This run uses the ASAP7 PDK with modified .lib files. The gates' delay, capacitance and power values were changed, so the results differ from those of the original ASAP7. The other PDK files (.lef, .gds, wire RC) are unchanged.

**config.mk**
```make
export PLATFORM = asap7
export DESIGN_NAME = imem_loader
export DESIGN_NICKNAME = d
export VERILOG_FILES = /design/src/rtl/loader_pkg.sv /design/src/rtl/byte_packer.sv /design/src/rtl/imem_loader.sv
export SDC_FILE = /design/constraint.sdc
export NUM_CORES = 1
export LEC_CHECK = 0
export BC_NLDM_LIB_FILES = /design/modified/asap7sc7p5t_AO_RVT_FF_nldm_211120.lib /design/modified/asap7sc7p5t_INVBUF_RVT_FF_nldm_220122.lib /design/modified/asap7sc7p5t_OA_RVT_FF_nldm_211120.lib /design/modified/asap7sc7p5t_SIMPLE_RVT_FF_nldm_211120.lib /design/modified/asap7sc7p5t_SEQ_RVT_FF_nldm_220123.lib
export BUFFER_PORTS_ARGS = -buffer_cell BUFx2_ASAP7_75t_R
export CAP_MARGIN = 10
export CORE_MARGIN = 1
export CORE_UTILIZATION = 50
export CORNER = BC
export CTS_CLUSTER_DIAMETER = 10
export DETAILED_ROUTE_END_ITERATION = 7
export PLACE_DENSITY = 0.73
export SKIP_CTS_REPAIR_TIMING = 1
export SYNTH_ARGS = -nofsm -noshare
export SYNTH_HDL_FRONTEND = slang
export SYNTH_SLANG_ARGS = --single-unit
```
**constraint.sdc**
```tcl
# times in ps, capacitances in fF
create_clock -name clk -period 440 [get_ports clk]
set_input_delay 88 -clock clk [delete_from_list [all_inputs] [get_ports clk]]
set_output_delay 88 -clock clk [all_outputs]
set_load 1 [all_outputs]
```
**src/rtl/loader_pkg.sv**
```systemverilog
// Shared types and framing constants for the boot-time image loader.
package loader_pkg;

   typedef enum logic [2:0] {HDR, DATA, CHK, RUN, ERR} loader_state_t;

   localparam int HDR_BYTES      = 4;
   localparam int BYTES_PER_WORD = 4;

endpackage

```
**src/rtl/byte_packer.sv**
```systemverilog
// Little-endian byte-to-word packer; word_valid pulses the cycle after the 4th byte.
// clear drops any partial word and suppresses a pending pulse.
module byte_packer (
   input  logic        clk,
   input  logic        rst,
   input  logic        in_valid,
   input  logic [7:0]  in_byte,
   input  logic        clear,
   output logic        word_valid,
   output logic [31:0] word
);

   logic [1:0] idx;

   always_ff @(posedge clk or negedge rst) begin
      if (!rst) begin
         idx        <= 2'd0;
         word       <= 32'd0;
         word_valid <= 1'b0;
      end else if (clear) begin
         idx        <= 2'd0;
         word       <= 32'd0;
         word_valid <= 1'b0;
      end else begin
         word_valid <= in_valid && (idx == 2'd3);
         if (in_valid) begin
            word[{idx, 3'b000} +: 8] <= in_byte;
            idx                      <= idx + 2'd1;
         end
      end
   end

endmodule

```
**src/rtl/imem_loader.sv**
```systemverilog
// Boot loader: header/payload/checksum byte stream -> imem word writes, core held in reset until valid.
// One write pulse the cycle after each word's 4th byte; s_ready drops only in RUN/ERR.
module imem_loader #(
   parameter logic [31:0] BASE_ADDR = 32'hBFC0_0000,
   parameter int unsigned MAX_WORDS = 1024
) (
   input  logic        clk,
   input  logic        rst,
   input  logic        s_valid,
   output logic        s_ready,
   input  logic [7:0]  s_data,
   input  logic        reload,
   output logic        mem_we,
   output logic [31:0] mem_addr,
   output logic [31:0] mem_wdata,
   output logic        cpu_rst,
   output logic        done,
   output logic        err
);
   import loader_pkg::*;

   loader_state_t state;
   logic [1:0]    byte_cnt;
   logic [31:0]   n_words;
   logic [31:0]   word_idx;
   logic [7:0]    csum;

   logic          accept, hdr_last, word_last, rearm;
   logic          pk_in_vld, pk_clear, pk_vld;
   logic [31:0]   pk_dat, hdr_count;
   logic [7:0]    chk_sum;

   assign s_ready   = (state == HDR) || (state == DATA) || (state == CHK);
   assign accept    = s_valid && s_ready;
   assign hdr_last  = accept && (state == HDR)  && (byte_cnt == 2'(HDR_BYTES - 1));
   assign word_last = accept && (state == DATA) && (byte_cnt == 2'(BYTES_PER_WORD - 1));
   assign rearm     = reload && ((state == RUN) || (state == ERR));
   // The header count is taken straight off the packer plus the in-flight top byte,
   // and the packer is cleared so the header never shows up as a memory write.
   assign hdr_count = {s_data, pk_dat[23:0]};
   assign chk_sum   = csum + s_data;
   assign pk_in_vld = accept && ((state == HDR) || (state == DATA));
   assign pk_clear  = hdr_last || rearm;

   byte_packer u_packer (
      .clk        (clk),
      .rst        (rst),
      .in_valid   (pk_in_vld),
      .in_byte    (s_data),
      .clear      (pk_clear),
      .word_valid (pk_vld),
      .word       (pk_dat)
   );

   assign mem_we    = pk_vld;
   assign mem_wdata = pk_dat;

   always_ff @(posedge clk or negedge rst) begin
      if (!rst) begin
         state    <= HDR;
         cpu_rst  <= 1'b1;
         done     <= 1'b0;
         err      <= 1'b0;
         byte_cnt <= 2'd0;
         n_words  <= 32'd0;
         word_idx <= 32'd0;
         csum     <= 8'd0;
         mem_addr <= BASE_ADDR;
      end else begin
         if (pk_in_vld) byte_cnt <= byte_cnt + 2'd1;
         // Address advances after each pulse, so the last word's pulse in CHK still lands correctly.
         if (mem_we) mem_addr <= mem_addr + 32'd4;
         case (state)
            HDR: begin
               if (hdr_last) begin
                  n_words  <= hdr_count;
                  word_idx <= 32'd0;
                  csum     <= 8'd0;
                  mem_addr <= BASE_ADDR;
                  if ((hdr_count == 32'd0) || (hdr_count > MAX_WORDS)) begin
                     state <= ERR;
                     err   <= 1'b1;
                  end else begin
                     state <= DATA;
                  end
               end
            end
            DATA: begin
               if (accept) begin
                  csum <= chk_sum;
                  if (word_last) begin
                     word_idx <= word_idx + 32'd1;
                     if (word_idx == n_words - 32'd1) state <= CHK;
                  end
               end
            end
            CHK: begin
               if (accept) begin
                  if (chk_sum == 8'd0) begin
                     state   <= RUN;
                     cpu_rst <= 1'b0;
                     done    <= 1'b1;
                  end else begin
                     state <= ERR;
                     err   <= 1'b1;
                  end
               end
            end
            RUN, ERR: begin
               if (reload) begin
                  state    <= HDR;
                  cpu_rst  <= 1'b1;
                  done     <= 1'b0;
                  err      <= 1'b0;
                  byte_cnt <= 2'd0;
                  n_words  <= 32'd0;
                  word_idx <= 32'd0;
                  csum     <= 8'd0;
                  mem_addr <= BASE_ADDR;
               end
            end
            default: state <= HDR;
         endcase
      end
   end

endmodule

```
**asap7_excerpts/config.mk**
```make
# From asap7/config.mk (excerpt)
# The design's config.mk overrides what is set with ?=.
export DONT_USE_CELLS          = *x1p*_ASAP7* *xp*_ASAP7*
export DONT_USE_CELLS          += SDF* ICG*
export IO_PLACER_H             ?= M4
export IO_PLACER_V             ?= M5
export PLACE_DENSITY ?= 0.60
export MIN_ROUTING_LAYER       ?= M2
export MIN_CLK_ROUTING_LAYER   ?= M4
export MAX_ROUTING_LAYER       ?= M7
```
**asap7_excerpts/tech.lef**
```lef
# From asap7/lef/asap7_tech_1x_201209.lef (excerpt)
LAYER M2
  TYPE ROUTING ;
  DIRECTION HORIZONTAL ;
  WIDTH 0.018 ;
  PITCH 0.045 0.036 ;
END M2
LAYER M3
  TYPE ROUTING ;
  DIRECTION VERTICAL ;
  PITCH 0.036 ;
  WIDTH 0.018 ;
END M3
LAYER M4
  TYPE ROUTING ;
  DIRECTION HORIZONTAL ;
  PITCH 0.048 ;
  WIDTH 0.024 ;
END M4
LAYER M5
  TYPE ROUTING ;
  DIRECTION VERTICAL ;
  PITCH 0.048 ;
  WIDTH 0.024 ;
END M5
LAYER M6
  TYPE ROUTING ;
  DIRECTION HORIZONTAL ;
  PITCH 0.064 ;
  WIDTH 0.032 ;
END M6
LAYER M7
  TYPE ROUTING ;
  DIRECTION VERTICAL ;
  PITCH 0.064 ;
  WIDTH 0.032 ;
  TYPE ROUTING ;
  DIRECTION VERTICAL ;
END M7
# From asap7/lef/asap7sc7p5t_28_R_1x_220121a.lef (excerpt)
SITE asap7sc7p5t
  CLASS CORE ;
  SIZE 0.054 BY 0.270 ;
END asap7sc7p5t
```
**asap7_excerpts/setRC.tcl**
```tcl
# From asap7/setRC.tcl (excerpt)
# kohm/um and fF/um, for estimates until the routed wires are extracted.
set_layer_rc -layer M2 -resistance 4.62311E-02 -capacitance 1.84542E-01
set_layer_rc -layer M3 -resistance 3.63251E-02 -capacitance 1.53955E-01
set_layer_rc -layer M4 -resistance 2.03083E-02 -capacitance 1.89434E-01
set_layer_rc -layer M5 -resistance 1.93005E-02 -capacitance 1.71593E-01
set_layer_rc -layer M6 -resistance 1.18619E-02 -capacitance 1.76146E-01
set_layer_rc -layer M7 -resistance 1.25311E-02 -capacitance 1.47030E-01
set_wire_rc -signal -resistance 3.23151E-02 -capacitance 1.73323E-01
set_wire_rc -clock -resistance 5.13971E-02 -capacitance 1.44549E-01
```
**asap7_excerpts/modified/cells.lib**
```liberty
/* modified .lib: these are not the original PDK's values */
/* An excerpt, not the whole library; the values are the modified ones that the flow read. It holds,
   for a selection of cell families, the type with the most instances after synthesis of the first
   run. It also covers part of the worst setup path after layout of the first run. Delay tables are
   given for some arcs of that path, cut to the rows and columns near its slews and loads. Where
   several tables fit an arc's edges, the slowest sets its delay; tables that set no delay on this
   path are left out. The other tables are samples, cut to their first index points. Units and
   nominal conditions, the same in each file, are given once. Everything else is left out. */
/* /design/modified/asap7sc7p5t_AO_RVT_FF_nldm_211120.lib (modified) */
library (asap7sc7p5t_AO_RVT_FF_nldm_211120) {
  delay_model : table_lookup;
  capacitive_load_unit (1,ff);
  leakage_power_unit : "1pW";
  time_unit : "1ps";
  voltage_unit : "1V";
  input_threshold_pct_fall : 50;
  input_threshold_pct_rise : 50;
  nom_voltage : 0.77;
  output_threshold_pct_fall : 50;
  output_threshold_pct_rise : 50;
  slew_lower_threshold_pct_fall : 10;
  slew_lower_threshold_pct_rise : 10;
  slew_upper_threshold_pct_fall : 90;
  slew_upper_threshold_pct_rise : 90;
  lu_table_template (delay_template_7x7_x1) {
    variable_1 : input_net_transition;
    variable_2 : total_output_net_capacitance;
  }
  cell (AO211x2_ASAP7_75t_R) {
    area : 0.23328;
    pin (Y) {
      direction : output;
      function : "(A1 * A2) + (B) + (C)";
      timing () {
        related_pin : "B";
        timing_sense : positive_unate;
        timing_type : combinational;
        when : "(A1 * !A2 * !C)";
        cell_fall (delay_template_7x7_x1) {
          index_1 ("40, 80, 160");
          index_2 ("1.44, 2.88");
          values ( \
            "32.8783, 36.4952", \
            "39.1447, 42.9216", \
            "47.4135, 51.485" \
          );
        }
      }
    }
    pin (A1) {
      direction : input;
      capacitance : 1.08895;
    }
    pin (A2) {
      direction : input;
      capacitance : 1.03189;
    }
    pin (B) {
      direction : input;
      capacitance : 0.985125;
    }
    pin (C) {
      direction : input;
      capacitance : 1.02903;
    }
  }
  cell (AO21x1_ASAP7_75t_R) {
    area : 0.08748;
    leakage_power () {
      value : 71.3531;
    }
    pin (Y) {
      direction : output;
      function : "(A1 * A2) + (B)";
    }
    pin (A1) {
      direction : input;
      capacitance : 0.675809;
    }
    pin (A2) {
      direction : input;
      capacitance : 0.691249;
    }
    pin (B) {
      direction : input;
      capacitance : 0.691565;
    }
  }
}
/* /design/modified/asap7sc7p5t_INVBUF_RVT_FF_nldm_220122.lib (modified) */
library (asap7sc7p5t_INVBUF_RVT_FF_nldm_211120) {
  lu_table_template (delay_template_7x7_x1) {
    variable_1 : input_net_transition;
    variable_2 : total_output_net_capacitance;
  }
  cell (BUFx2_ASAP7_75t_R) {
    area : 0.0729;
    leakage_power () {
      value : 61.7548;
    }
    pin (Y) {
      direction : output;
      function : "A";
      timing () {
        related_pin : "A";
        timing_sense : positive_unate;
        timing_type : combinational;
        cell_rise (delay_template_7x7_x1) {
          index_1 ("5, 10, 20");
          index_2 ("1.44, 2.88");
          values ( \
            "11.0364, 13.0254", \
            "12.3625, 14.3464", \
            "14.7126, 16.6842" \
          );
        }
      }
    }
    pin (A) {
      direction : input;
      capacitance : 0.715532;
    }
  }
  cell (INVx1_ASAP7_75t_R) {
    area : 0.04374;
    leakage_power () {
      value : 26.093;
    }
    pin (Y) {
      direction : output;
      function : "!A";
      timing () {
        related_pin : "A";
        timing_sense : negative_unate;
        timing_type : combinational;
        cell_fall (delay_template_7x7_x1) {
          index_1 ("5, 10");
          index_2 ("1.44, 2.88");
          values ( \
            "8.35621, 12.7454", \
            "10.3971, 14.8943" \
          );
        }
      }
    }
    pin (A) {
      direction : input;
      capacitance : 0.731576;
    }
  }
}
/* /design/modified/asap7sc7p5t_OA_RVT_FF_nldm_211120.lib (modified) */
library (asap7sc7p5t_OA_RVT_FF_nldm_211120) {
  lu_table_template (delay_template_7x7_x1) {
    variable_1 : input_net_transition;
    variable_2 : total_output_net_capacitance;
  }
  power_lut_template (power_template_7x7_x1) {
    variable_1 : input_transition_time;
    variable_2 : total_output_net_capacitance;
  }
  cell (OA211x2_ASAP7_75t_R) {
    area : 0.11664;
    pin (Y) {
      direction : output;
      function : "(A1 * B * C) + (A2 * B * C)";
      timing () {
        related_pin : "B";
        timing_sense : positive_unate;
        timing_type : combinational;
        when : "(A1 * A2 * C)";
        cell_fall (delay_template_7x7_x1) {
          index_1 ("5, 10, 20, 40");
          index_2 ("2.88, 5.76");
          values ( \
            "45.2352, 52.5064", \
            "47.7479, 55.0358", \
            "52.7274, 60.0182", \
            "63.7426, 71.0247" \
          );
        }
      }
    }
    pin (A1) {
      direction : input;
      capacitance : 0.579048;
    }
    pin (A2) {
      direction : input;
      capacitance : 0.610348;
    }
    pin (B) {
      direction : input;
      capacitance : 0.467608;
    }
    pin (C) {
      direction : input;
      capacitance : 0.478569;
    }
  }
  cell (OAI21x1_ASAP7_75t_R) {
    area : 0.11664;
    leakage_power () {
      value : 92.4903;
    }
    pin (Y) {
      direction : output;
      function : "(!A1 * !A2) + (!B)";
      internal_power () {
        related_pin : "B";
        when : "(!A1 * A2)";
        rise_power (power_template_7x7_x1) {
          index_1 ("5, 10, 20");
          index_2 ("0.72, 1.44");
          values ( \
            "0.475231, 0.48442", \
            "0.464222, 0.469767", \
            "0.464353, 0.468561" \
          );
        }
      }
    }
    pin (A1) {
      direction : input;
      capacitance : 1.32595;
    }
    pin (A2) {
      direction : input;
      capacitance : 1.15444;
    }
    pin (B) {
      direction : input;
      capacitance : 1.47541;
    }
  }
}
/* /design/modified/asap7sc7p5t_SIMPLE_RVT_FF_nldm_211120.lib (modified) */
library (asap7sc7p5t_SIMPLE_RVT_FF_nldm_250407) {
  lu_table_template (delay_template_7x7) {
    variable_1 : input_net_transition;
    variable_2 : total_output_net_capacitance;
  }
  power_lut_template (power_template_7x7) {
    variable_1 : input_transition_time;
    variable_2 : total_output_net_capacitance;
  }
  cell (AND3x1_ASAP7_75t_R) {
    area : 0.08748;
    cell_leakage_power : 36.1101;
    leakage_power () {
      value : 36.1101;
    }
    pin (Y) {
      direction : output;
      function : "(A * B * C)";
    }
    pin (A) {
      direction : input;
      capacitance : 0.640256;
    }
    pin (B) {
      direction : input;
      capacitance : 0.600198;
    }
    pin (C) {
      direction : input;
      capacitance : 0.632509;
    }
  }
  cell (AND5x2_ASAP7_75t_R) {
    area : 0.2916;
    pin (Y) {
      direction : output;
      function : "(A * B * C * D * E)";
      timing () {
        related_pin : "E";
        timing_sense : positive_unate;
        timing_type : combinational;
        cell_rise (delay_template_7x7) {
          index_1 ("10, 20");
          index_2 ("5.76, 11.52");
          values ( \
            "48.8344, 60.9244", \
            "50.4736, 62.5632" \
          );
        }
      }
    }
    pin (A) {
      direction : input;
      capacitance : 1.0649;
    }
    pin (B) {
      direction : input;
      capacitance : 1.01783;
    }
    pin (C) {
      direction : input;
      capacitance : 1.04898;
    }
    pin (D) {
      direction : input;
      capacitance : 1.01635;
    }
    pin (E) {
      direction : input;
      capacitance : 1.00486;
    }
  }
  cell (FAx1_ASAP7_75t_R) {
    area : 0.20412;
    pin (CON) {
      direction : output;
      function : "(!A * !B) + (!A * !CI) + (!B * !CI)";
      timing () {
        related_pin : "CI";
        timing_sense : negative_unate;
        timing_type : combinational;
        when : "(A * !B)";
        cell_fall (delay_template_7x7) {
          index_1 ("10, 20");
          index_2 ("0.72, 1.44, 2.88");
          values ( \
            "17.5384, 21.8585, 30.2868", \
            "21.6367, 26.0933, 34.5446" \
          );
        }
      }
    }
    pin (SN) {
      direction : output;
      function : "(A * B * !CI) + (A * !B * CI) + (!A * B * CI) + (!A * !B * !CI)";
    }
    pin (A) {
      direction : input;
      capacitance : 2.22718;
    }
    pin (B) {
      direction : input;
      capacitance : 2.44376;
    }
    pin (CI) {
      direction : input;
      capacitance : 1.79991;
    }
  }
  cell (MAJx2_ASAP7_75t_R) {
    area : 0.13122;
    cell_leakage_power : 120.469;
    leakage_power () {
      value : 120.469;
    }
    pin (Y) {
      direction : output;
      function : "(A * B) + (A * C) + (B * C)";
    }
    pin (A) {
      direction : input;
      capacitance : 0.719497;
    }
    pin (B) {
      direction : input;
      capacitance : 1.36326;
    }
    pin (C) {
      direction : input;
      capacitance : 1.174;
    }
  }
  cell (NAND2x1_ASAP7_75t_R) {
    area : 0.08748;
    cell_leakage_power : 70.8321;
    leakage_power () {
      value : 70.8321;
    }
    pin (Y) {
      direction : output;
      function : "(!A) + (!B)";
      timing () {
        related_pin : "A";
        timing_sense : negative_unate;
        timing_type : combinational;
        cell_rise (delay_template_7x7) {
          index_1 ("5, 10");
          index_2 ("0.72, 1.44");
          values ( \
            "8.91818, 11.2208", \
            "10.8031, 13.1194" \
          );
        }
      }
    }
    pin (A) {
      direction : input;
      capacitance : 1.38109;
    }
    pin (B) {
      direction : input;
      capacitance : 1.3831;
    }
  }
  cell (NOR2x1_ASAP7_75t_R) {
    area : 0.08748;
    cell_leakage_power : 38.0745;
    leakage_power () {
      value : 38.0745;
    }
    pin (Y) {
      direction : output;
      function : "(!A * !B)";
    }
    pin (A) {
      direction : input;
      capacitance : 1.56879;
    }
    pin (B) {
      direction : input;
      capacitance : 1.59003;
    }
  }
  cell (NOR3x1_ASAP7_75t_R) {
    area : 0.16038;
    pin (Y) {
      direction : output;
      function : "(!A * !B * !C)";
      timing () {
        related_pin : "C";
        timing_sense : negative_unate;
        timing_type : combinational;
        cell_rise (delay_template_7x7) {
          index_1 ("10, 20, 40");
          index_2 ("0.72, 1.44, 2.88");
          values ( \
            "9.06118, 10.8522, 14.3522", \
            "10.4521, 12.4298, 16.1187", \
            "12.215, 14.4643, 18.5615" \
          );
        }
      }
    }
    pin (A) {
      direction : input;
      capacitance : 2.06673;
    }
    pin (B) {
      direction : input;
      capacitance : 2.01095;
    }
    pin (C) {
      direction : input;
      capacitance : 1.95437;
    }
  }
  cell (OR3x1_ASAP7_75t_R) {
    area : 0.08748;
    cell_leakage_power : 52.4208;
    leakage_power () {
      value : 52.4208;
    }
    pin (Y) {
      direction : output;
      function : "(A) + (B) + (C)";
      timing () {
        related_pin : "A";
        timing_sense : positive_unate;
        timing_type : combinational;
        cell_rise (delay_template_7x7) {
          index_1 ("5, 10, 20");
          index_2 ("0.72, 1.44");
          values ( \
            "10.4848, 12.6694", \
            "11.9618, 14.1492", \
            "13.9793, 16.1981" \
          );
        }
      }
    }
    pin (A) {
      direction : input;
      capacitance : 0.980543;
    }
    pin (B) {
      direction : input;
      capacitance : 0.919781;
    }
    pin (C) {
      direction : input;
      capacitance : 0.969402;
    }
  }
  cell (TIEHIx1_ASAP7_75t_R) {
    area : 0.04374;
    cell_leakage_power : 0.665931;
    leakage_power () {
      value : 0.665931;
    }
    pin (H) {
      direction : output;
      function : "1";
    }
  }
  cell (XNOR2x2_ASAP7_75t_R) {
    area : 0.16038;
    cell_leakage_power : 98.7936;
    leakage_power () {
      value : 98.7936;
    }
    pin (Y) {
      direction : output;
      function : "(A * B) + (!A * !B)";
      timing () {
        related_pin : "A";
        timing_sense : non_unate;
        timing_type : combinational;
        cell_rise (delay_template_7x7) {
          index_1 ("5, 10, 20");
          index_2 ("1.44, 2.88");
          values ( \
            "19.4912, 21.6225", \
            "20.5773, 22.7137", \
            "22.4781, 24.6118" \
          );
        }
      }
      internal_power () {
        related_pin : "B";
        rise_power (power_template_7x7) {
          index_1 ("5, 10, 20");
          index_2 ("1.44, 2.88");
          values ( \
            "1.43501, 1.45766", \
            "1.4213, 1.44259", \
            "1.41299, 1.43471" \
          );
        }
      }
    }
    pin (A) {
      direction : input;
      capacitance : 1.56925;
    }
    pin (B) {
      direction : input;
      capacitance : 1.47079;
    }
  }
}
/* /design/modified/asap7sc7p5t_SEQ_RVT_FF_nldm_220123.lib (modified) */
library (asap7sc7p5t_SEQ_RVT_FF_nldm_220123) {
  lu_table_template (delay_template_7x7) {
    variable_1 : input_net_transition;
    variable_2 : total_output_net_capacitance;
  }
  power_lut_template (passive_power_template_7x1) {
    variable_1 : input_transition_time;
  }
  cell (DFFASRHQNx1_ASAP7_75t_R) {
    area : 0.37908;
    leakage_power () {
      value : 108.682;
    }
    pin (QN) {
      direction : output;
      function : "IQN";
      timing () {
        related_pin : "CLK";
        timing_sense : non_unate;
        timing_type : rising_edge;
        cell_rise (delay_template_7x7) {
          index_1 ("5, 10, 20");
          index_2 ("0.72, 1.44");
          values ( \
            "31.7718, 34.8092", \
            "33.0747, 36.1209", \
            "35.4034, 38.4499" \
          );
        }
      }
    }
    pin (CLK) {
      direction : input;
      capacitance : 0.578625;
      internal_power () {
        when : "(!D * !RESETN * !SETN * !QN)";
        rise_power (passive_power_template_7x1) {
          index_1 ("5, 10, 20");
          values ( \
            "0.551925, 0.543939, 0.536204" \
          );
        }
      }
    }
    pin (D) {
      direction : input;
      capacitance : 0.716943;
    }
    pin (RESETN) {
      direction : input;
      capacitance : 0.923345;
    }
    pin (SETN) {
      direction : input;
      capacitance : 1.33913;
    }
    ff (IQN,IQNN) {
      clear : "!SETN";
      clocked_on : "CLK";
      next_state : "!D";
      preset : "!RESETN";
    }
  }
}
```
The following results are with the modified .lib, not the original.
---- Cells and area after synthesis of the first run, for the excerpt's cell types ----
cells by type
  cell type         number  area of all instances (µm²)
  DFFASRHQNx1       145     54.967
  INVx1             101     4.418
  OR3x1             64      5.599
  AND3x1            63      5.511
  OAI21x1           51      5.949
  NAND2x1           50      4.374
  AO21x1            46      4.024
  BUFx2             41      2.989
  XNOR2x2           39      6.255
  OA211x2           33      3.849
  NOR2x1            15      1.312
  NOR3x1            8       1.283
  AO211x2           3       0.700
  MAJx2             3       0.394
  AND5x2            2       0.583
  FAx1              2       0.408
  TIEHIx1           1       0.044
  other types (26)  201     23.561
  all cells         868     126.219

---- Worst setup path after layout of the first run, arc by arc ----
With extracted wires. A load is pins plus wire; the timer also models wire resistance, so a delay can differ from the table's value at that load.
launch
  path type ............................... input port to flip-flop
  arrival at the input port ............... 88.0 ps
arc by arc
  cell type  timing arc  transitions   input wire delay (ps)  input transition (ps)  fanout  load (fF)  arc delay (ps)
  BUFx2      A -> Y      rise -> rise  0.1                    0.2                    2       1.69       10.1
  INVx1      A -> Y      rise -> fall  0.0                    7.1                    3       2.62       12.7
  OA211x2    B -> Y      fall -> fall  0.2                    19.8                   2       3.38       53.8
  NOR3x1     C -> Y      fall -> rise  0.2                    25.9                   1       1.85       14.1
  FAx1       CI -> CON   rise -> fall  0.1                    17.3                   2       2.71       32.4
  FAx1       CON -> SN   fall -> rise  0.0                    58.6                   2       1.78       36.7
  AND5x1     D -> Y      rise -> rise  0.2                    63.6                   1       0.81       46.7
  OA21x2     B -> Y      rise -> rise  0.1                    18.1                   1       1.07       28.5
  AND5x2     E -> Y      rise -> rise  0.1                    12.2                   5       5.12       47.6
  AOI211x1   A2 -> Y     rise -> fall  0.7                    30.9                   2       1.83       33.1
  AO211x2    B -> Y      fall -> fall  0.1                    41.2                   1       0.87       31.6
at the end point
  arrival time ............................ 437.0 ps
  required time ........................... 489.1 ps
  path slack .............................. 52.1 ps

The following results are with the modified .lib, not the original.
==> results of run 1 <==
worst max-delay path by stage:
stage | slack, ps | to | startpoint | cells after the start
5_1_grt | 46 | err$_DFFE_PN0P_ | s_data[1] | 10
2_1_floorplan | 12 | err$_DFFE_PN0P_ | s_data[0] | 9
3_5_place_dp | 1 | err$_DFFE_PN0P_ | s_data[1] | 10
4_1_cts | 56 | err$_DFFE_PN0P_ | s_data[1] | 10
6_report | 52 | err$_DFFE_PN0P_ | s_data[1] | 10
3_3_place_gp | 9 | err$_DFFE_PN0P_ | s_data[1] | 10
critical path, stage by stage:
cell      delay, ps
BUFx2            10
INVx1            13
OA211x2          54
NOR3x1           14
FAx1             69
AND5x1           47
OA21x2           29
AND5x2           48
AOI211x1         33
AO211x2          32
cells in the mapped netlist (4+ instances only):
library cell,count,share of area [%]
NAND2x1,50,3.5
AOI22x1,4,0.46
XOR2x2,25,3.2
OR2x2,23,1.6
OA21x2,14,1.1
NAND3x1,5,0.64
OA211x2,33,3.0
OAI22x1,7,0.81
AND3x1,63,4.4
OAI21x1,51,4.7
XNOR2x2,39,5.0
DFFASRHQNx1,145,44
NOR2x1,15,1.0
AO32x1,4,0.37
OR4x1,9,0.73
INVx1,101,3.5
BUFx2,41,2.4
AND2x2,27,1.9
OR3x1,64,4.4
AOI21x1,5,0.46
NOR3x1,8,1.0
AND5x1,8,0.74
AO22x1,9,0.94
AO21x1,46,3.2
AND4x1,30,2.4
OR5x1,7,0.65
sequential cells by signal (all words and copies together), names as in the netlist, 2 cells and up:
signal         flops
state              3
byte_cnt           2
mem_addr          30
word_idx          32
u_packer.idx       2
n_words           32
csum               8
u_packer.word     32
placed cells by master (no fill, tap or decap), types with 3 or more instances in the layout:
cell / n
BUFx2: 78
AO32x1: 4
TIEHIx1: 145
BUFx10: 16
OAI22x1: 7
AND2x2: 27
AO22x1: 9
NAND3x1: 5
BUFx6f: 3
INVx4: 4
OR5x1: 7
OR3x1: 64
NAND2x1: 50
OR4x1: 9
AND3x1: 63
DFFASRHQNx1: 145
AOI21x1: 5
OAI21x1: 51
OA211x2: 33
NOR3x1: 8
AO21x1: 46
XOR2x2: 25
OR3x2: 3
BUFx3: 20
XNOR2x2: 39
MAJx2: 3
AND4x1: 30
AOI22x1: 4
AO211x2: 3
OR5x2: 3
AND5x1: 8
INVx1: 101
NOR2x1: 15
INVx5: 3
OA31x2: 3
OA21x2: 14
OR2x2: 23
area by class of cell:
| cell class | instances | share of cell area, % |
|---|---|---|
| tie cells | 147 | 4.404 |
| flip-flops and latches | 145 | 37.65 |
| clock buffers | 20 | 2.676 |
| repair buffers | 100 | 5.343 |
| multi-input cells | 576 | 43.49 |
| well taps | 116 | 2.317 |
| clock inverters | 12 | 1.098 |
| inverters | 101 | 3.026 |
where the power goes:
group / switching (µW) / internal (µW) / leakage [µW] / total (µW)
Sequential: 129 / 755 / 0.00860 / 883
Combinational: 627 / 718 / 0.0422 / 1350
Clock: 253 / 287 / 0.00338 / 541
through the flow:
stage                     util [%]  cell area (µm²)  hold slack [ps]  total power (µW)
after floorplan                  -            132.6            36.50              2054
after global placement       56.70            140.5            38.41              2228
after detailed placement     56.70            140.5            38.27              2236
after CTS                    58.93            146.0            38.47              2768
after global routing         58.93            146.0            39.85              2840
final                        58.93            146.0            37.98              2770
logic make-up (layout without fill, tap and decap cells):
| group | after synthesis | in the layout | synth area share, % |
|---|---|---|---|
| DFF | 145 | 145 | 43.55 |
| xor gates and xnor gates | 65 | 65 | 8.271 |
| buffers and inverters | 145 | 233 | 6.076 |
| and+or+nand+nor | 320 | 320 | 24.30 |
| other | 2 | 147 | 0.06931 |
| AOI/OAI and AO/OA | 186 | 186 | 17.10 |
| adders and majority gates | 5 | 5 | 0.6353 |
layer usage:
layer / wire (µm) / vias to the layer above
M1: - / 3307
M2: 956 / 5080
M3: 1310 / 529
M4: 267 / 57
M5: 42 / 0
M6: 0 / 0
M7: 0 / -
==> flow_summary.toml, run 1 <==
[cts]
cts_tree = "done"
ctsRootBufferMaster = "BUFx4"
clk_latency_ps = 60
cts_sinks = 145
cts_buffers = 17
cts_buffer_depth = 2
h-tree-depth = 4
path_clk_slew_ps = 11

[grt]
use_m2_pct = 22.84
grt_max_degree = 55
m3_usage_pct = 20.19
grt_pass1_vias = 8161
overflow = 0
gr-usage-all-layers_pct = 9.790
top_usage_layer = "M2"
use_m4_pct = 3.007
grt_pass1_wl_um = 4100

[setup_path]
critPathMaxFanout = 5
cp.arrival_ps = 437
required_ps = 489
r2r-end = "err$_DFFE_PN0P_"
crit_path_end_kind = "register"
startpoint_type = "input port"
r2r_cells = 8
r2r-start = "csum[1]$_DFFE_PN0P_"
rrSetupSlack_ps = 56
crit_type = "input port to register"

[pwr]
powerDensity_mw_per_mm2 = 18970
vdd_drop_max_mv = 6.563
leakage_uw = 0.05415

[cells_and_area]
area_delta_synth_final_pct = 15.68
layout-drive-gt1-share_pct = 28.79
stdcell_count = 1217
final_net_count = 1102
nFillCells = 1323
register_area_um2 = 54.97
multi_input_area_um2 = 63.50
antenna_cells = 0

[place]
dp_slack_ps = 1.263
gp_congestion = 0.5518
place_inst = 1185
numPortBuffers = 78
hpwl_um = 1890

[yosys]
yosysSeqAreaShare_pct = 43.55
netlist_instances = 868
ys_warn_count = 1
synth_cell_types = 43
yosys_most_used_dff = "DFFASRHQNx1"
synth-seq-cells = 145
synth_area_um2 = 126.2
syn_area_per_cell_um2 = 0.1454
async_flop_share_pct = 100.0

[floorplan]
initial_core_util_pct = 50.94
rows = 58
die_area_um2 = 320.0
die_y_um = 17.89
io_pins = 81
die_w_um = 17.89
core_area_um2 = 247.8

[routing]
routed_wl_um = 2576
avgViaCountPerCell = 7.373
ant_nets = 0
drt_iter0_drc = 179
drc = 0
vias = 8973
first_pass_iters = 4
wl_per_cell_um = 2.117

[min_path]
holdPathEnd = "n_words[1]$_DFFE_PN0P_"
min-delay-start = "u_packer.word[1]$_DFFE_PN0P_"
hold_path_class = "register to register"
hold_path_depth = 1

[timing]
drv_slew = 0
hold_viol = 0
setup_viol = 0
tightest_slew_ps = 205.9
finClkSkew_ps = 5.108
rsz0062_at_grt = "false"
fin_crit_sh_pct = 88.16
period_needed_ps = 387.9
clock.fmax_mhz = 2578
setup_slack_ps = 52.10
setup_tns_ps = 0
slew_headroom_pct = 35.66

[run]
maxCapViolations = 0

[status]
status = "finished clean"
Power figures use the tool's default switching activity.
==> inputs of run 2 (changes only) <==
--- a/config.mk
+++ b/config.mk
@@ -6,7 +6,7 @@
 export NUM_CORES = 1
 export LEC_CHECK = 0
 export BC_NLDM_LIB_FILES = /design/modified/asap7sc7p5t_AO_RVT_FF_nldm_211120.lib /design/modified/asap7sc7p5t_INVBUF_RVT_FF_nldm_220122.lib /design/modified/asap7sc7p5t_OA_RVT_FF_nldm_211120.lib /design/modified/asap7sc7p5t_SIMPLE_RVT_FF_nldm_211120.lib /design/modified/asap7sc7p5t_SEQ_RVT_FF_nldm_220123.lib
-export BUFFER_PORTS_ARGS = -buffer_cell BUFx2_ASAP7_75t_R
+export BUFFER_PORTS_ARGS = -buffer_cell BUFx4_ASAP7_75t_R
 export CAP_MARGIN = 10
 export CORE_MARGIN = 1
 export CORE_UTILIZATION = 50
The following results are with the modified .lib, not the original.
==> run 2 against run 1 <==
Against the previous run:
- via count rose by 1.3%
- die area did not move
- clock power shrank 4%
- routed wire length increased by 3.1%
- combinational power about the same
- critical path depth fell by 2
- worst hold slack got worse by 0.23 ps
- sequential share of layout area decreased by 0.57 points
- first-iteration DRC count up 28%
- global-route usage increased by 0.29 points
- highest routed layer unchanged
- utilization grew 0.91 points
==> flow_summary.toml, run 2 (synthesis results as in run 1) <==
[floorplan]
io_pins = 81
initial_core_util_pct = 50.94
die_area_um2 = 320.0
core_area_um2 = 247.8
die_w_um = 17.89
die_y_um = 17.89
rows = 58

[cts]
cts_tree = "done"
cts_buffer_depth = 2
clk_latency_ps = 59
cts_sinks = 145
path_clk_slew_ps = 13
cts_buffers = 17
ctsRootBufferMaster = "BUFx4"
h-tree-depth = 4

[grt]
gr-usage-all-layers_pct = 10.08
grt_pass1_wl_um = 4167
grt_max_degree = 95
grt_pass1_vias = 8072
overflow = 0

[setup_path]
crit_buf_inv = 1
crit_type = "register to register"
cp_slowest_cell = "DFFASRHQNx1"
crit_chain = "INVx1 > OA21x2 > OR3x1 > AO211x2 > OR5x1 > OR5x2 > OAI21x1 > OA211x2"
path_depth = 8
cpPeakStageDelay_ps = 61
crit_path_end_kind = "register"
path_delay_family = "compound AO/OA/AOI/OAI gates"
startpoint_type = "register"
critPathMaxFanout = 11
cp.arrival_ps = 439
r2r_cells = 8
required_ps = 484

[pwr]
powerDensity_mw_per_mm2 = 18830
switchingPower_uw = 1017
power.share.clock_pct = 18.7
combPwrFrac_pct = 49.3
swShare_pct = 36.44
vdd_drop_max_mv = 5.695
leakage_uw = 0.05654
p_int_uw = 1775
seqPwrFrac_pct = 32.0

[timing]
tightest_slew_ps = 172.2
hold_slack_ps = 37.75
hold_viol = 0
slew_headroom_pct = 46.19
fin_crit_sh_pct = 89.78
clock.fmax_mhz = 2531
rsz0062_at_grt = "false"
period_needed_ps = 395.0
setup_viol = 0
finClkSkew_ps = 4.298
setup_tns_ps = 0
drv_slew = 0

[place]
hpwl_um = 1915
gp_congestion = 0.5519
numPortBuffers = 78

[min_path]
hold_path_depth = 1
hold_path_class = "register to register"

[cells_and_area]
final_net_count = 1102
layout-drive-gt1-share_pct = 28.79
area_delta_synth_final_pct = 17.45
largest_registers = "n_words: 32 flops, u_packer.word: 32 flops, word_idx: 32 flops"
layout_common_cells = "DFFASRHQNx1 (145), TIEHIx1 (145), INVx1 (101), BUFx4 (79), OR3x1 (64)"
antenna_cells = 0

[routing]
first_pass_iters = 4
avgViaCountPerCell = 7.468
ant_nets = 0
routed_wl_um = 2656
vias = 9089
wl_per_cell_um = 2.182
drt_iter0_drc = 230
drc = 0

[status]
status = "finished clean"

[run]
maxCapViolations = 0
## run 2: changes by cell type in the layout (fill, tap and decap cells not counted), sizes merged
cell,change
BUF,-1
INV,+1
## run 2: area by class of cell
cell class | instances | area (µm²)
Sequential cell | 145 | 54.97
Clock inverter | 13 | 1.648
Multi-Input combinational cell | 576 | 63.50
Tap cell | 116 | 3.383
Inverter | 101 | 4.418
Timing Repair Buffer | 100 | 10.29
Clock buffer | 19 | 3.616
Fill cell | 1292 | 99.52
Tie cell | 147 | 6.430
## run 2: through the flow
stage / utilization, % / setup WS (ps) / cell area [µm²] / instances / total power [µW]
after detailed placement: 57.53 / 1.587 / 142.5 / 1184 / 2271
after global routing: 59.83 / 39.74 / 148.2 / 1217 / 2861
after global placement: 57.53 / 6.116 / 142.5 / 1184 / 2262
after floorplan: - / 12.38 / 132.6 / 1013 / 2054
final: 59.83 / 44.96 / 148.2 / 1217 / 2792
after CTS: 59.66 / 51.36 / 147.8 / 1216 / 2787
## run 2: worst paths after layout
kind                       slack, ps                         start                  endpoint
setup reg to reg                  45          state[0]$_DFFE_PN0P_  word_idx[25]$_DFFE_PN0P_
hold / removal                    38  u_packer.word[2]$_DFFE_PN0P_    n_words[2]$_DFFE_PN0P_
setup / recovery                  45          state[0]$_DFFE_PN0P_  word_idx[25]$_DFFE_PN0P_
hold reg to reg                   38  u_packer.word[2]$_DFFE_PN0P_    n_words[2]$_DFFE_PN0P_
max in group asynchronous        272                           rst  word_idx[10]$_DFFE_PN0P_
min in group asynchronous         43                           rst   n_words[26]$_DFFE_PN0P_
## run 2: power groups by stage
stage	sequential [µW]	combinational, µW	clock, µW
global route	899	1420	542
detailed placement	906	1360	0
global placement	905	1360	0
floorplan	859	1200	0
CTS	893	1370	524
finish	894	1380	522
## run 2: layer usage
metal  track usage [%]  vias up  routed length (µm)
M2               23.66     5153                 978
M7                   0        -                   0
M6                   0        0                   0
M4               2.739       54                 264
M1                   -     3307                   -
M5               1.863        0                  36
M3               21.00      575                1376
## run 2: worst reg2reg max path, delay by kind of cell (launching register included)
family	cells	stage delay (ps)
AO/OA/AOI/OAI	4	143
AND/OR/NAND/NOR	3	138
flip-flops	1	61
buffers and inverters	1	40
==> inputs of run 3 (changes only) <==
--- a/config.mk
+++ b/config.mk
@@ -14,6 +14,7 @@
 export CTS_CLUSTER_DIAMETER = 10
 export DETAILED_ROUTE_END_ITERATION = 7
 export PLACE_DENSITY = 0.73
+export RECOVER_POWER = 50
 export SKIP_CTS_REPAIR_TIMING = 1
 export SYNTH_ARGS = -nofsm -noshare
 export SYNTH_HDL_FRONTEND = slang
The following results are with the modified .lib, not the original.
==> run 3 against run 2 <==
Against the previous run:
- setup slack gained 1.0 ps
- final area decreased by 0.29%
- die area unchanged
- final cell count did not move
- highest routed layer unchanged
- global-route usage stayed put
- combinational power about the same
==> flow_summary.toml, run 3 (synthesis results as in run 1) <==
[pwr]
swShare_pct = 36.40
leakage_uw = 0.05618
power.share.clock_pct = 18.7
powerDensity_mw_per_mm2 = 18860
seqPwrFrac_pct = 32.1
switchingPower_uw = 1015
combPwrFrac_pct = 49.2
vdd_drop_max_mv = 5.689
p_int_uw = 1773

[routing]
first_pass_iters = 4
routed_wl_um = 2646
ant_nets = 0
drc = 0
vias = 9004
avgViaCountPerCell = 7.399
drt_iter0_drc = 259
wl_per_cell_um = 2.174

[floorplan]
core_area_um2 = 247.8
initial_core_util_pct = 50.94
io_pins = 81
die_w_um = 17.89
die_area_um2 = 320.0
rows = 58
die_y_um = 17.89

[cts]
cts_tree = "done"
cts_buffers = 17
cts_sinks = 145
path_clk_slew_ps = 12
clk_latency_ps = 59
h-tree-depth = 4
cts_buffer_depth = 2
ctsRootBufferMaster = "BUFx4"

[run]
maxCapViolations = 0

[cells_and_area]
layout-drive-gt1-share_pct = 28.79
nFillCells = 1299
postLayoutCellArea_um2 = 147.8
antenna_cells = 0
layout_common_cells = "DFFASRHQNx1 (145), TIEHIx1 (145), INVx1 (101), BUFx4 (78), OR3x1 (64)"
final_net_count = 1102
largest_registers = "n_words: 32 flops, u_packer.word: 32 flops, word_idx: 32 flops"
area_delta_synth_final_pct = 17.11

[setup_path]
cp.arrival_ps = 438
startpoint_type = "register"
crit_type = "register to register"
critPathMaxFanout = 11
crit_path_end_kind = "register"
required_ps = 484

[timing]
finClkSkew_ps = 4.573
clock.fmax_mhz = 2538
tightest_slew_ps = 189.2
slew_headroom_pct = 40.88
setup_viol = 0
rsz0062_at_grt = "false"
hold_viol = 0
fin_crit_sh_pct = 89.55
setup_tns_ps = 0
period_needed_ps = 394.0
drv_slew = 0

[grt]
grt_pass1_wl_um = 4167
overflow = 0
gr-usage-all-layers_pct = 10.08
grt_pass1_vias = 8072
grt_max_degree = 95

[status]
status = "finished clean"

[place]
gp_congestion = 0.5519
hpwl_um = 1915
numPortBuffers = 78
placed_area_um2 = 142.5

[min_path]
hold_path_class = "register to register"
==> run 3: changes by cell type in the layout (fill, tap and decap cells not counted) <==
cell / change
BUFx2: +5
BUFx24: -1
BUFx3: -3
BUFx4: -1
==> run 3: per-layer routing <==
metal	vias to the layer above	share of wire, %	wire length (µm)	global-route usage [%]
M1	3307	-	-	-
M2	5066	37	980	23.66
M3	576	52	1369	21.00
M4	55	9.7	257	2.739
M5	0	1.5	39	1.863
M6	0	0	0	0
M7	-	0	0	0
==> run 3: power groups by stage <==
| stage | registers (µW) | clock network [µW] | logic, µW |
|---|---|---|---|
| 6_report | 894 | 522 | 1370 |
| 5_1_grt | 899 | 542 | 1420 |
| 4_1_cts | 893 | 524 | 1370 |
| 3_5_place_dp | 906 | 0 | 1360 |
| 3_3_place_gp | 905 | 0 | 1360 |
| 2_1_floorplan | 859 | 0 | 1200 |
==> run 3: critical path, cell delays in order, from the launching register on <==
cell and delay [ps]:
DFFASRHQNx1 61, INVx1 40, OA21x2 46, OR3x1 32
AO211x2 38, OR5x1 47, OR5x2 56, OAI21x1 20
OA211x2 36
==> run 3: area by class of cell <==
type	count	area (µm²)	share of cell area (%)
clock inverter	13	1.648	1.115
inverter	101	4.418	2.989
tie	147	6.430	4.350
clock buffer	19	3.616	2.446
timing repair buffer	100	9.856	6.668
tap	116	3.383	2.288
sequential	145	54.97	37.19
multi-input combinational	576	63.50	42.96
==> run 3: final timing paths <==
check / endpoint / slack (ps) / start / depth (start not counted)
max reg2reg: word_idx[25]$_DFFE_PN0P_ / 46 / state[0]$_DFFE_PN0P_ / 8
min: n_words[2]$_DFFE_PN0P_ / 38 / u_packer.word[2]$_DFFE_PN0P_ / 1
max: word_idx[25]$_DFFE_PN0P_ / 46 / state[0]$_DFFE_PN0P_ / 8
min reg2reg: n_words[2]$_DFFE_PN0P_ / 38 / u_packer.word[2]$_DFFE_PN0P_ / 1
min in group asynchronous: n_words[26]$_DFFE_PN0P_ / 54 / rst / 1
max in group asynchronous: word_idx[10]$_DFFE_PN0P_ / 198 / rst / 3
==> run 3: through the flow <==
stage	power, µW	std cells	util (%)	setup slack [ps]	hold slack, ps
6_report	2788	1217	59.66	45.98	37.82
3_5_place_dp	2271	1184	57.53	1.587	38.88
4_1_cts	2787	1216	59.66	51.36	39.21
2_1_floorplan	2054	1013	-	12.38	36.50
3_3_place_gp	2262	1184	57.53	6.116	38.61
5_1_grt	2859	1217	59.66	39.74	40.12
